`src/rtl/saida_console_pkg.sv`:
```
// Shared types for the console UART (FSM states, data width).
// PARIDADE exists only when SAIDA_CONSOLE_PARIDADE_EN is defined.
package saida_console_pkg;

  localparam int BITS_DADO = 8;

  typedef enum logic [2:0] {
    OCIOSO,
    INICIO,
    DADOS,
`ifdef SAIDA_CONSOLE_PARIDADE_EN
    PARIDADE,
`endif
    PARADA
  } estado_e;

endpackage

```
`src/rtl/fifo_stdout.sv`:
```
// Single-clock byte FIFO with combinational head read.
// Build option SAIDA_CONSOLE_PARIDADE_EN does not affect this file.
module fifo_stdout
  import saida_console_pkg::*;
#(
  parameter  int PROF_FIFO = 16,
  localparam int LARG_PTR  = $clog2(PROF_FIFO)
) (
  input  logic                 clk,
  input  logic                 rst,
  input  logic                 push,
  input  logic                 pop,
  input  logic [BITS_DADO-1:0] din,
  output logic [BITS_DADO-1:0] dout,
  output logic                 vazio,
  output logic                 cheio,
  output logic [LARG_PTR:0]    nivel
);

  logic [BITS_DADO-1:0] mem_q [PROF_FIFO];
  logic [LARG_PTR-1:0]  wr_q;
  logic [LARG_PTR-1:0]  rd_q;
  logic [LARG_PTR:0]    nivel_q;

  always_ff @(posedge clk) begin
    if (rst) begin
      wr_q    <= '0;
      rd_q    <= '0;
      nivel_q <= '0;
    end else begin
      if (push) wr_q <= wr_q + 1'b1;
      if (pop)  rd_q <= rd_q + 1'b1;
      case ({push, pop})
        2'b10:   nivel_q <= nivel_q + 1'b1;
        2'b01:   nivel_q <= nivel_q - 1'b1;
        default: nivel_q <= nivel_q;
      endcase
    end
  end

  // Storage is not reset; the pointers alone define validity.
  always_ff @(posedge clk) begin
    if (push) mem_q[wr_q] <= din;
  end

  assign dout  = mem_q[rd_q];
  assign nivel = nivel_q;
  assign vazio = (nivel_q == '0);
  assign cheio = (nivel_q == (LARG_PTR+1)'(PROF_FIFO));

endmodule

```
`src/rtl/saida_console_uart.sv`:
```
// Console sink: buffers stdout bytes and sends 8N1 UART frames.
// Define SAIDA_CONSOLE_PARIDADE_EN for an even-parity bit (8E1).
module saida_console_uart
  import saida_console_pkg::*;
#(
  parameter  int DIV_BAUD  = 434,
  parameter  int PROF_FIFO = 16,
  localparam int LARG_PTR  = $clog2(PROF_FIFO)
) (
  input  logic              clk,
  input  logic              rst,
  input  logic              stdout_we,
  input  logic [31:0]       stdout,
  output logic              tx,
  output logic              vazio,
  output logic              cheio,
  output logic              ocupado,
  output logic              overflow,
  output logic [LARG_PTR:0] nivel
);

  localparam int LARG_CNT = $clog2(DIV_BAUD);
  localparam int LARG_IDX = $clog2(BITS_DADO);
  localparam logic [LARG_CNT-1:0] CNT_FIM = LARG_CNT'(DIV_BAUD - 1);
  localparam logic [LARG_IDX-1:0] IDX_FIM = LARG_IDX'(BITS_DADO - 1);

  estado_e              est_q, est_d;
  logic [LARG_CNT-1:0]  cnt_q, cnt_d;
  logic [LARG_IDX-1:0]  idx_q, idx_d;
  logic [BITS_DADO-1:0] sh_q, sh_d;
  logic                 tx_q, tx_d;
  logic                 ovf_q, ovf_d;
  logic                 push, pop, fim_bit;
  logic [BITS_DADO-1:0] cabeca;
  logic                 unused_alto;
`ifdef SAIDA_CONSOLE_PARIDADE_EN
  logic                 par_q, par_d;
`endif

  assign unused_alto = ^stdout[31:BITS_DADO];

  // A push is still accepted at full when the FSM pops the same cycle.
  assign push  = stdout_we & (~cheio | pop);
  assign ovf_d = ovf_q | (stdout_we & ~push);

  fifo_stdout #(.PROF_FIFO(PROF_FIFO)) u_fifo (
    .clk  (clk),
    .rst  (rst),
    .push (push),
    .pop  (pop),
    .din  (stdout[BITS_DADO-1:0]),
    .dout (cabeca),
    .vazio(vazio),
    .cheio(cheio),
    .nivel(nivel)
  );

  assign fim_bit = (cnt_q == CNT_FIM);

  always_comb begin
    est_d = est_q;
    cnt_d = cnt_q;
    idx_d = idx_q;
    sh_d  = sh_q;
    pop   = 1'b0;
`ifdef SAIDA_CONSOLE_PARIDADE_EN
    par_d = par_q;
`endif
    if (est_q != OCIOSO) cnt_d = fim_bit ? '0 : cnt_q + 1'b1;
    case (est_q)
      OCIOSO: begin
        if (!vazio) begin
          pop   = 1'b1;
          sh_d  = cabeca;
          cnt_d = '0;
          est_d = INICIO;
`ifdef SAIDA_CONSOLE_PARIDADE_EN
          par_d = ^cabeca;
`endif
        end
      end
      INICIO: begin
        if (fim_bit) begin
          idx_d = '0;
          est_d = DADOS;
        end
      end
      DADOS: begin
        if (fim_bit) begin
          sh_d  = sh_q >> 1;
          idx_d = idx_q + 1'b1;
`ifdef SAIDA_CONSOLE_PARIDADE_EN
          if (idx_q == IDX_FIM) est_d = PARIDADE;
`else
          if (idx_q == IDX_FIM) est_d = PARADA;
`endif
        end
      end
`ifdef SAIDA_CONSOLE_PARIDADE_EN
      PARIDADE: begin
        if (fim_bit) est_d = PARADA;
      end
`endif
      PARADA: begin
        if (fim_bit) begin
          if (!vazio) begin
            pop   = 1'b1;
            sh_d  = cabeca;
            est_d = INICIO;
`ifdef SAIDA_CONSOLE_PARIDADE_EN
            par_d = ^cabeca;
`endif
          end else begin
            est_d = OCIOSO;
          end
        end
      end
      default: est_d = OCIOSO;
    endcase
  end

  // tx is registered from next-state values so the pin is glitch-free.
  always_comb begin
    tx_d = 1'b1;
    case (est_d)
      INICIO:   tx_d = 1'b0;
      DADOS:    tx_d = sh_d[0];
`ifdef SAIDA_CONSOLE_PARIDADE_EN
      PARIDADE: tx_d = par_d;
`endif
      default:  tx_d = 1'b1;
    endcase
  end

  always_ff @(posedge clk) begin
    if (rst) begin
      est_q <= OCIOSO;
      cnt_q <= '0;
      idx_q <= '0;
      sh_q  <= '0;
      tx_q  <= 1'b1;
      ovf_q <= 1'b0;
`ifdef SAIDA_CONSOLE_PARIDADE_EN
      par_q <= 1'b0;
`endif
    end else begin
      est_q <= est_d;
      cnt_q <= cnt_d;
      idx_q <= idx_d;
      sh_q  <= sh_d;
      tx_q  <= tx_d;
      ovf_q <= ovf_d;
`ifdef SAIDA_CONSOLE_PARIDADE_EN
      par_q <= par_d;
`endif
    end
  end

  assign tx       = tx_q;
  assign overflow = ovf_q;
  assign ocupado  = (est_q != OCIOSO) | ~vazio;

endmodule

```
`config.mk`:
```
export PLATFORM = asap7
export DESIGN_NAME = saida_console_uart
export DESIGN_NICKNAME = d
export VERILOG_FILES = /design/src/rtl/saida_console_pkg.sv /design/src/rtl/fifo_stdout.sv /design/src/rtl/saida_console_uart.sv
export SDC_FILE = /design/constraint.sdc
export NUM_CORES = 1
export LEC_CHECK = 0
export BUFFER_PORTS_ARGS = -buffer_cell BUFx2_ASAP7_75t_R
export CAP_MARGIN = 5
export CORE_AREA = 1 1 20.2 20.4
export CORNER = BC
export DETAILED_ROUTE_END_ITERATION = 6
export DIE_AREA = 0 0 21.2 21.4
export SYNTH_ARGS = -nofsm -noshare
export SYNTH_HDL_FRONTEND = slang
export SYNTH_SLANG_ARGS = --single-unit
```
`constraint.sdc`:
```
# times in ps, capacitances in fF
create_clock -name clk -period 430 [get_ports clk]
set_clock_uncertainty 10 [all_clocks]
set_input_delay 43 -clock clk [delete_from_list [all_inputs] [get_ports clk]]
set_output_delay 43 -clock clk [all_outputs]
set_load 0.5 [all_outputs]
```
# Word-level counts from Yosys, hierarchy flattened
# Memories as Yosys holds them, arrays and structs flattened. A register that Yosys moved wholly into a read port is not among the register bits.
# Cells that the tools add are included.
# Widths: inputs -> output; s select.
dict set report word_totals {
  n_memories 1
  input_bits 35
  wordCells 73
  register_bits 38
  ramBits 128
}
dict set report classes {
  addsub 6
  n_eq_ne 13
  n_reduce_logical 8
  mux 27
  n_bitwise 8
}
# memory words width read_ports rd_clocked_by_memory_dff wr line
set mem_list {}
lappend mem_list {u_fifo.mem_q 16 8 1 1 1 fifo_stdout.sv:20} ;# logic [BITS_DADO-1:0] mem_q [PROF_FIFO];
# op count
set ops {}
lappend ops {{$mux 9} 4}
lappend ops {{$mux 8} 3}
lappend ops {{$pmux 8 s3} 1}
lappend ops {{$mux 3} 7}
lappend ops {{$pmux 3 s4} 1}
lappend ops {{$pmux 5 s2} 1}
lappend ops {{$add 9x1->9 const B} 1}
lappend ops {{$eq 3x2->1 const B} 3}
lappend ops {{$eq 9x9->1 const B} 1}
lappend ops {{$add 4x1->4 const B} 2}
lappend ops {{$mux 4} 2}
lappend ops {{$eq 3x1->1 const B} 2}
lappend ops {{$ne 2x2->1 const B} 3}
lappend ops {{$pmux 3 s2} 1}
lappend ops {{$reduce_and 3->1} 2}
lappend ops {{$reduce_bool 3->1} 2}
lappend ops {{$add 5x1->5 const B} 1}
lappend ops {{$eq 5x5->1 const B} 1}
lappend ops {{$logic_not 5->1} 1}
lappend ops {{$mux 1} 5}
lappend ops {{$sub 5x1->5 const B} 1}
lappend ops {{$pmux 1 s2} 2}
lappend ops {{$reduce_bool 2->1} 2}
lappend ops {{$add 3x1->3 const B} 1}
lappend ops {{other kinds (7)} 12}

# Longest topological paths before layout
# Gate-level depths: netlist of run 1.
dict set report depth {
  depth_word 9
  depth_mapped 11
}

# By module
# Synthesis of run 1 repeated with hierarchy kept, for this count alone.
dict set report hier_totals {
  hier_cells 954
  area_unflattened_um2 124.324
}
# module cells_each area_per_inst_um2 instances
set modules_own_cells {}
lappend modules_own_cells {fifo_stdout 776 102.016 1}
lappend modules_own_cells {saida_console_uart 178 22.307 1}

# Worst setup path after synthesis of run 1
# Ideal clock, no wire load.
dict set report synth_timing {
  kind {register -> register}
  start {reg est_q[1]}
  end {reg u_fifo.nivel_q[3] (netlist: u_fifo.nivel[3])}
  t_required_ps 412.3
  setup_ps 7.7
  stages_incl_launch_ff 12
  t_arrival_ps 274.3
  setup_slack_ps 138.1
  path_cell_list {DFFHQNx1 -> INVx2 -> AND4x1 -> AO31x2 -> AND3x1 -> BUFx2 -> FAx1 -> INVx1 -> FAx1 -> AO21x1 -> OA221x2 -> AO21x1}
}
dict set report synth_between {
  elab_chain_len 6
  word_cells_on_any_way 9
  cone_classes {eq/ne: 3; mux: 2; bitwise: 2; reduce/logical: 2}
}
# element line
set synth_rtl {}
lappend synth_rtl {{start: declaration} saida_console_uart.sv:27} ;# estado_e est_q, est_d;
lappend synth_rtl {{start signal: assignment} saida_console_uart.sv:147} ;# est_q <= est_d;
lappend synth_rtl {{$eq 3x2->1 or $logic_not 3->1 (tied branches)} saida_console_uart.sv:70} ;# case (est_q)
lappend synth_rtl {{$pmux 1 s2 *} saida_console_uart.sv:70}
lappend synth_rtl {{$or 1x1->1} saida_console_uart.sv:43} ;# assign push = stdout_we & (~cheio | pop);
lappend synth_rtl {{$and 1x1->1} saida_console_uart.sv:43}
lappend synth_rtl {{$eq 2x1->1 or $eq 2x2->1 (tied branches)} fifo_stdout.sv:33} ;# case ({push, pop})
lappend synth_rtl {{$pmux 5 s2 or $reduce_bool 2->1 (tied branches)} n/a}
lappend synth_rtl {{end signal: assignment} fifo_stdout.sv:34} ;# 2'b10: nivel_q <= nivel_q + 1'b1;
lappend synth_rtl {{end signal: assignment} fifo_stdout.sv:35} ;# 2'b01: nivel_q <= nivel_q - 1'b1;
lappend synth_rtl {{end signal: assignment} fifo_stdout.sv:36} ;# default: nivel_q <= nivel_q;
lappend synth_rtl {{end: declaration} fifo_stdout.sv:23} ;# logic [LARG_PTR:0] nivel_q;
# Every way passes the cells marked *; elsewhere a longest branch is shown, timed or not.
# A chain may end at the register's enable or synchronous reset.

# Worst setup path in the final report of run 1
# Ends and elaborated chain as after synthesis.

==> results of run 1 <==
-- cell families after synthesis --
kind of cell | after synthesis | synth area share [%]
AO/OA/AOI/OAI | 288 | 24.54
buffers and inverters | 231 | 11.71
AND/OR/NAND/NOR | 338 | 23.81
adder cells (fa/ha/maj) | 2 | 0.3219
XOR/XNOR | 6 | 0.7587
flip-flops | 169 | 38.86
-- through the flow --
stage               util, %  hold WS [ps]
floorplan                 -         25.34
global route          36.06         2.735
global placement      34.20         26.69
detailed placement    34.20         26.71
CTS                   36.06        0.5365
finish                36.06         3.546
-- worst min-delay path by stage --
stage | to | cells past startpoint | slack [ps]
after global placement | overflow | 1 | 27
after detailed placement | overflow | 1 | 27
after CTS | u_fifo.mem_q[12][0] | 2 | 0.5
after floorplan | overflow | 1 | 25
final | u_fifo.mem_q[12][0] | 2 | 4
after global routing | u_fifo.mem_q[12][0] | 2 | 3
-- cell type report --
cell class / count / area [um^2]
clock buffers: 27 / 6.444
clock inverters: 4 / 0.3208
fillers: 1758 / 235.0
inverters: 160 / 7.028
multi-input cells: 634 / 62.69
flip-flops and latches: 169 / 49.31
well taps: 142 / 4.141
repair buffers: 31 / 2.581
-- power groups by stage --
stage                     Combinational, mW  Sequential [mW]  Clock [mW]
final                                 0.787            0.855       0.675
after global routing                  0.827            0.862       0.694
after CTS                             0.790            0.856       0.678
after detailed placement              0.787            0.875           0
after global placement                0.785            0.876           0
after floorplan                       0.760            0.842           0
-- worst register-to-register path: stages (launching register included) --
cell and delay, ps:
DFFHQNx1 54, AND2x2 36, AO31x2 46, AND3x1 46, FAx1 29, INVx1 19, FAx1 22, AO21x1 25
OA221x2 23, AO21x1 16
-- registers in the layout (all words and copies together) (netlist names), named ones only --
| signal | flops |
|---|---|
| tx | 1 |
| idx_q | 3 |
| u_fifo.wr_q | 4 |
| sh_q | 8 |
| cnt_q | 9 |
| u_fifo.rd_q | 4 |
| est_q | 2 |
| overflow | 1 |
| u_fifo.nivel | 5 |
| u_fifo.mem_q | 128 |
-- timing repair --
item | 4_1_cts | 5_1_grt
hold buffers | 1 | 0
endpoints found under the hold margin | 9 | 0
resized for setup | 0 | 0
-- per-layer routing --
layer / GRT usage (%) / share of wire, %
M6: 0 / 0
M7: 0 / 0
M5: 1.296 / 1.1
M2: 18.08 / 45
M4: 1.666 / 7.2
M3: 13.19 / 47
-- cells in the final DEF (no fill, tap or decap), types with 3 or more instances in the layout --
cell type  count
OR2x2          4
OA21x2        29
BUFx10        16
INVx3          3
OR3x1         37
OR4x1         10
BUFx24         5
NAND2x1      100
BUFx12         3
XNOR2x2        5
OA211x2       68
BUFx6f         3
INVx1        158
DFFHQNx1     168
OAI21x1        4
BUFx3          7
AND3x1       138
AOI21x1       16
AO21x1        58
AOI221x1       3
AND4x1         5
BUFx2         22
AO32x1         6
AO21x2        91
OAI22x1        7
NOR2x1        11
AND2x2        27
==> impl_metrics.py, run 1 <==
metrics = {
    "clock_network": {
        "worstSkewPairLatency_ps": 65,
        "clkTransAtPathRegs_ps": 13,
        "cts-root-buf": "BUFx4",
        "cts-htree-levels": 4,
        "cts.sinks": 169,
        "cts_setup_buffers": 0,
        "clockBufferDepth": 2,
        "cts_buffers": 17,
        "cts_tree": "done",
    },
    "worst_setup_path": {
        "r2r_setup_slack_ps": 99,
        "critPathArrivalTime_ps": 381,
        "crit_family": "compound AO/OA/AOI/OAI gates",
        "worstSetupStartpoint": "est_q[1]",
        "cp_num_cells": 9,
        "cp-end-kind": "register",
        "slowest_stage": "DFFHQNx1",
        "path_cells": "AND2x2 -> AO31x2 -> AND3x1 -> FAx1 -> INVx1 -> FAx1 -> AO21x1 -> OA221x2 -> AO21x1",
        "cp.required_ps": 479,
        "r2r_cells": 9,
        "cp_num_buf_inv": 1,
        "critPathMaxFanout": 19,
        "start_kind": "register",
        "critPathKind": "register to register",
        "endpoint": "u_fifo.nivel[3]",
        "timing.rr.end": "u_fifo.nivel[3]",
        "r2r_start": "est_q[1]",
        "max_stage_delay_ps": 54,
    },
    "pwr": {
        "power.internal_mw": 1.600,
        "seqPwrFrac_pct": 36.9,
        "finalPower_mw": 2.316,
        "netSwitchingFraction_pct": 30.94,
        "power_density_nw_per_um2": 17480,
        "p_sw_uw": 716.6,
        "leakage_nw": 88.10,
        "ir_drop_mv": 5.247,
        "comb_power_share_pct": 34.0,
        "pwr-share-clk_pct": 29.1,
    },
    "global_routing": {
        "track_usage_pct": 7.032,
        "grt-ovfl-total": 0,
        "grt_first_pass_wirelength_mm": 4.072,
        "grt_max_degree": 48,
        "grt_pass1_vias": 7590,
    },
    "timing": {
        "hold_viol": 0,
        "setup_violations": 0,
        "slew_viol_final": 0,
        "fin_crit_ps": 331.4,
        "rsz0062_at_grt": "false",
        "fmax_ghz": 3.017,
        "max-slew-margin-rel_pct": 45.88,
        "fin_tns_setup_ps": 0,
        "tightest_slew_ps": 173.2,
        "worst_slack_ps": 98.59,
        "finalCritPeriodShare_pct": 77.07,
    },
    "detailed_routing": {
        "num_vias": 8652,
        "drtPass1Iterations": 4,
        "finalWirelength_mm": 2.652,
        "ant_nets": 0,
        "wl_per_cell_um": 2.272,
        "viasPerCell": 7.414,
        "m3_length_mm": 1.242,
        "drt_iter0_drc": 164,
        "m2Wirelength_mm": 1.188,
        "drc": 0,
        "dr_wl_m4_um": 191,
    },
    "synthesis": {
        "synth.top_cell.area_share_pct": 38.86,
        "synth_seq_area_share_pct": 38.86,
        "synthArstFlopShare_pct": 0,
        "synth_cell_types": 37,
        "ys_ff_latch": 169,
        "netlist_area_um2": 126.8,
        "yosys_warnings": 1,
        "yosysTopAreaCell": "DFFHQNx1",
        "synth_cells": 1034,
        "syn-num-nets": 1071,
        "synth_ff_type": "DFFHQNx1",
        "synth.most_common_cell": "DFFHQNx1",
        "avgSynthCellArea_um2": 0.1227,
        "synth_area_leaders": "DFFHQNx1 (39%), AND3x1 (9.5%), AO21x2 (7.3%)",
        "synthTopCellsByCount": "DFFHQNx1 (169), INVx1 (158), AND3x1 (138)",
    },
    "die": {
        "die_y_um": 21.40,
        "ios": 45,
        "dieArea_um2": 453.7,
        "core_um2": 367.5,
        "start_util_pct": 34.51,
        "fp.dieW_um": 21.20,
        "num_rows": 71,
    },
    "final_layout": {
        "final_cells": 1167,
        "drive_above_1_share_pct": 29.07,
        "fin_nets": 1050,
        "n_antenna_cell": 0,
        "area_delta_synth_final_pct": 4.484,
        "design_area_um2": 132.5,
    },
    "placement": {
        "place_hpwl_mm": 1.656,
        "pre_cts_ws_ps": 100.7,
        "postPlaceCellArea_um2": 125.7,
        "io_buffers": 20,
        "dpl.cell_count": 1135,
        "gp_congestion": 0.5394,
    },
    "worst_hold_path": {
        "hp-start": "stdout[0]",
        "hold_path_class": "primary input to register",
    },
    "outcome": {
        "outcome": "finished, final reports clean",
    },
    "flow_run": {
        "cap_violations": 0,
    },
}
(Power assumes the default switching activity.)
==> inputs of run 2 (changes only) <==
ABC_AREA = 1   (was default)
CORE_AREA = 1 1 20.3 20.5   (was 1 1 20.2 20.4)
DIE_AREA = 0 0 21.3 21.5   (was 0 0 21.2 21.4)
clock period = 320 ps   (was 430 ps; I/O delays follow)
==> run 2 against run 1 <==
Critical path depth rose by 1. Sequential cell count did not move. Global-route usage fell by 0.79 points. Synthesized cell count fell by 0.68%. Total power rose by 36%. Non-clock buffer count rose by 6. Maximum frequency rose by 12%. Die area rose by 0.94%. Worst setup slack got worse by 76 ps. Worst hold slack got worse by 0.91 ps. Sequential share of layout area fell by 0.81 points. Clock power rose by 15%. Critical path type unchanged.
==> impl_metrics.py, run 2 <==
metrics = {
    "timing": {
        "slew_viol_final": 0,
        "hold_viol": 0,
        "finalCritPeriodShare_pct": 92.82,
        "fmax_ghz": 3.367,
        "max-slew-margin-rel_pct": 48.10,
        "setup_violations": 0,
        "rsz0062_at_grt": "false",
        "fin_crit_ps": 297.0,
        "fin_tns_setup_ps": 0,
        "tightest_slew_ps": 166.1,
    },
    "pwr": {
        "power_density_nw_per_um2": 23310,
        "comb_power_share_pct": 40.3,
        "finalPower_mw": 3.156,
        "leakage_nw": 83.30,
        "power.internal_mw": 2.042,
        "netSwitchingFraction_pct": 35.29,
        "ir_drop_mv": 5.434,
        "p_sw_mw": 1.114,
        "seqPwrFrac_pct": 35.1,
        "pwr-share-clk_pct": 24.7,
    },
    "die": {
        "die_y_um": 21.50,
        "num_rows": 71,
        "fp.dieW_um": 21.30,
        "ios": 45,
        "core_um2": 368.5,
        "start_util_pct": 34.95,
        "dieArea_um2": 458.0,
    },
    "detailed_routing": {
        "drc": 0,
        "num_vias": 7938,
        "wl_per_cell_um": 1.930,
        "drtPass1Iterations": 3,
        "ant_nets": 0,
        "drt_iter0_drc": 133,
        "finalWirelength_mm": 2.287,
        "viasPerCell": 6.699,
    },
    "synthesis": {
        "synthArstFlopShare_pct": 0,
        "netlist_area_um2": 128.8,
        "ys_ff_latch": 169,
        "synth_cells": 1027,
        "synthTopCellsByCount": "DFFHQNx1 (169), INVx1 (168), AO21x1 (154)",
        "synth.most_common_cell": "DFFHQNx1",
        "yosysTopAreaCell": "DFFHQNx1",
        "yosys_warnings": 1,
        "syn-num-nets": 1064,
        "synth_ff_type": "DFFHQNx1",
        "synth_cell_types": 32,
        "synth_seq_area_share_pct": 38.27,
        "synth.top_cell.area_share_pct": 38.27,
        "avgSynthCellArea_um2": 0.1254,
        "synth_area_leaders": "DFFHQNx1 (38%), OAI21x1 (13%), AO21x1 (10%)",
    },
    "worst_setup_path": {
        "r2r_setup_slack_ps": 23,
        "cp_num_buf_inv": 1,
        "path_cells": "AND2x6 -> INVx3 -> OAI21x1 -> NAND2x2 -> AOI21x1 -> NAND2x2 -> NOR2x2 -> NAND2x2 -> NAND2x1 -> OAI21x1",
        "cp-end-kind": "register",
        "crit_path_frequent_cell": "NAND2x2",
        "critPathMaxFanout": 14,
        "slowest_stage": "DFFHQNx1",
        "critPathKind": "register to register",
        "start_kind": "register",
        "max_stage_delay_ps": 48,
        "crit_family": "simple AND/OR/NAND/NOR gates",
        "cp.required_ps": 358,
        "critPathArrivalTime_ps": 335,
    },
    "clock_network": {
        "cts_buffers": 17,
        "cts_resized": 0,
        "worstSkewPairLatency_ps": 65,
        "clockBufferDepth": 2,
        "cts-root-buf": "BUFx4",
        "cts-htree-levels": 4,
        "cts.sinks": 169,
        "cts_tree": "done",
        "clkTransAtPathRegs_ps": 14,
    },
    "global_routing": {
        "grt_busiest_layer": "M2",
        "m2_usage_pct": 16.02,
        "grt_pass1_vias": 7249,
        "m3_usage_pct": 11.77,
        "track_usage_pct": 6.239,
        "grt-ovfl-total": 0,
        "grt_max_degree": 65,
        "use_m4_pct": 1.293,
        "grt_first_pass_wirelength_mm": 3.653,
    },
    "placement": {
        "dpl.cell_count": 1149,
        "io_buffers": 20,
        "place_hpwl_mm": 1.477,
        "gp_congestion": 0.5377,
        "postPlaceCellArea_um2": 129.0,
    },
    "final_layout": {
        "layout_common_cells": "DFFHQNx1 (169), INVx1 (168), AO21x1 (154)",
        "largest_register_ff_count": 128,
        "area_delta_synth_final_pct": 5.140,
        "mostFrequentLayoutCell": "DFFHQNx1",
        "final_cells": 1185,
        "reg_top3": "u_fifo.mem_q x128, cnt_q x9, sh_q x8",
        "fin_nets": 1067,
        "design_area_um2": 135.4,
        "drive_above_1_share_pct": 18.22,
        "n_antenna_cell": 0,
        "regMostFlops": "u_fifo.mem_q",
    },
    "outcome": {
        "outcome": "finished, final reports clean",
    },
    "flow_run": {
        "cap_violations": 0,
    },
    "worst_hold_path": {
        "hold_path_class": "primary input to register",
    },
}
-- run 2: cell count changes in the layout (fill, tap and decap cells not counted), moves of 31 or more --
cell	delta
NAND2x2	+33
AND3x1	-116
OAI21x1	+140
OR3x1	-31
AO21x2	-91
AO21x1	+96
OA211x2	-64
-- run 2: timing repair --
item | in CTS | in global routing
setup endpoints to repair | 0 | 0
endpoints found under the hold margin | 13 | 0
hold buffers | 4 | 0
setup buffers | 0 | 0
-- run 2: path summary, 6_finish.rpt --
| check | to | cells past startpoint | startpoint |
|---|---|---|---|
| worst max register to register | u_fifo.mem_q[7][4] | 10 | est_q[1] |
| worst min register to register | register | 2 | u_fifo.rd_q[3] |
| worst min-delay path | overflow | 4 | stdout_we |
| worst max-delay path | u_fifo.mem_q[7][4] | 10 | est_q[1] |
-- run 2: worst min-delay path: stages --
cell and delay (ps):
BUFx2 11, BUFx2 16, AND3x1 13, OA21x2 16
-- run 2: routing by layer --
metal	wire length (um)	vias to the layer above	share of wire, %
M2	1096	4364	48
M4	111	26	4.9
M1	-	3305	-
M5	26	0	1.1
M6	0	0	0
M3	1052	243	46
M7	0	-	0
-- run 2: area by class of cell --
type	count	area, um^2
clock buffers	25	4.884
flip-flops and latches	169	49.28
clock inverters	7	1.210
repair buffers	37	3.003
fillers	1742	233.1
multi-input cells	632	65.22
well taps	142	4.141
inverters	173	7.669
-- run 2: metrics by stage --
stage                     hold WS (ps)  setup WS [ps]  utilization [%]
after floorplan                  30.94          13.11                -
after global placement           31.87          24.70            35.01
after detailed placement         32.36          24.69            35.01
after CTS                       0.2485          26.01            36.74
after global routing            0.7151          9.055            36.74
final                            2.632          22.98            36.74
-- run 2: kinds of logic after synthesis --
logic type                 Yosys count  synth area share, %
and+or+nand+nor                    240                18.83
DFF                                169                38.27
AOI/OAI and AO/OA                  387                31.12
xor gates and xnor gates             3               0.3736
adders and majority gates            2               0.3170
buffers and inverters              226                11.09
-- run 2: power by group through the flow --
stage	logic, mW	clock network (mW)	registers (mW)
after CTS	1.28	0.789	1.11
after global placement	1.27	0	1.13
final	1.27	0.779	1.11
after detailed placement	1.27	0	1.13
after floorplan	1.12	0	1.13
after global routing	1.34	0.813	1.11
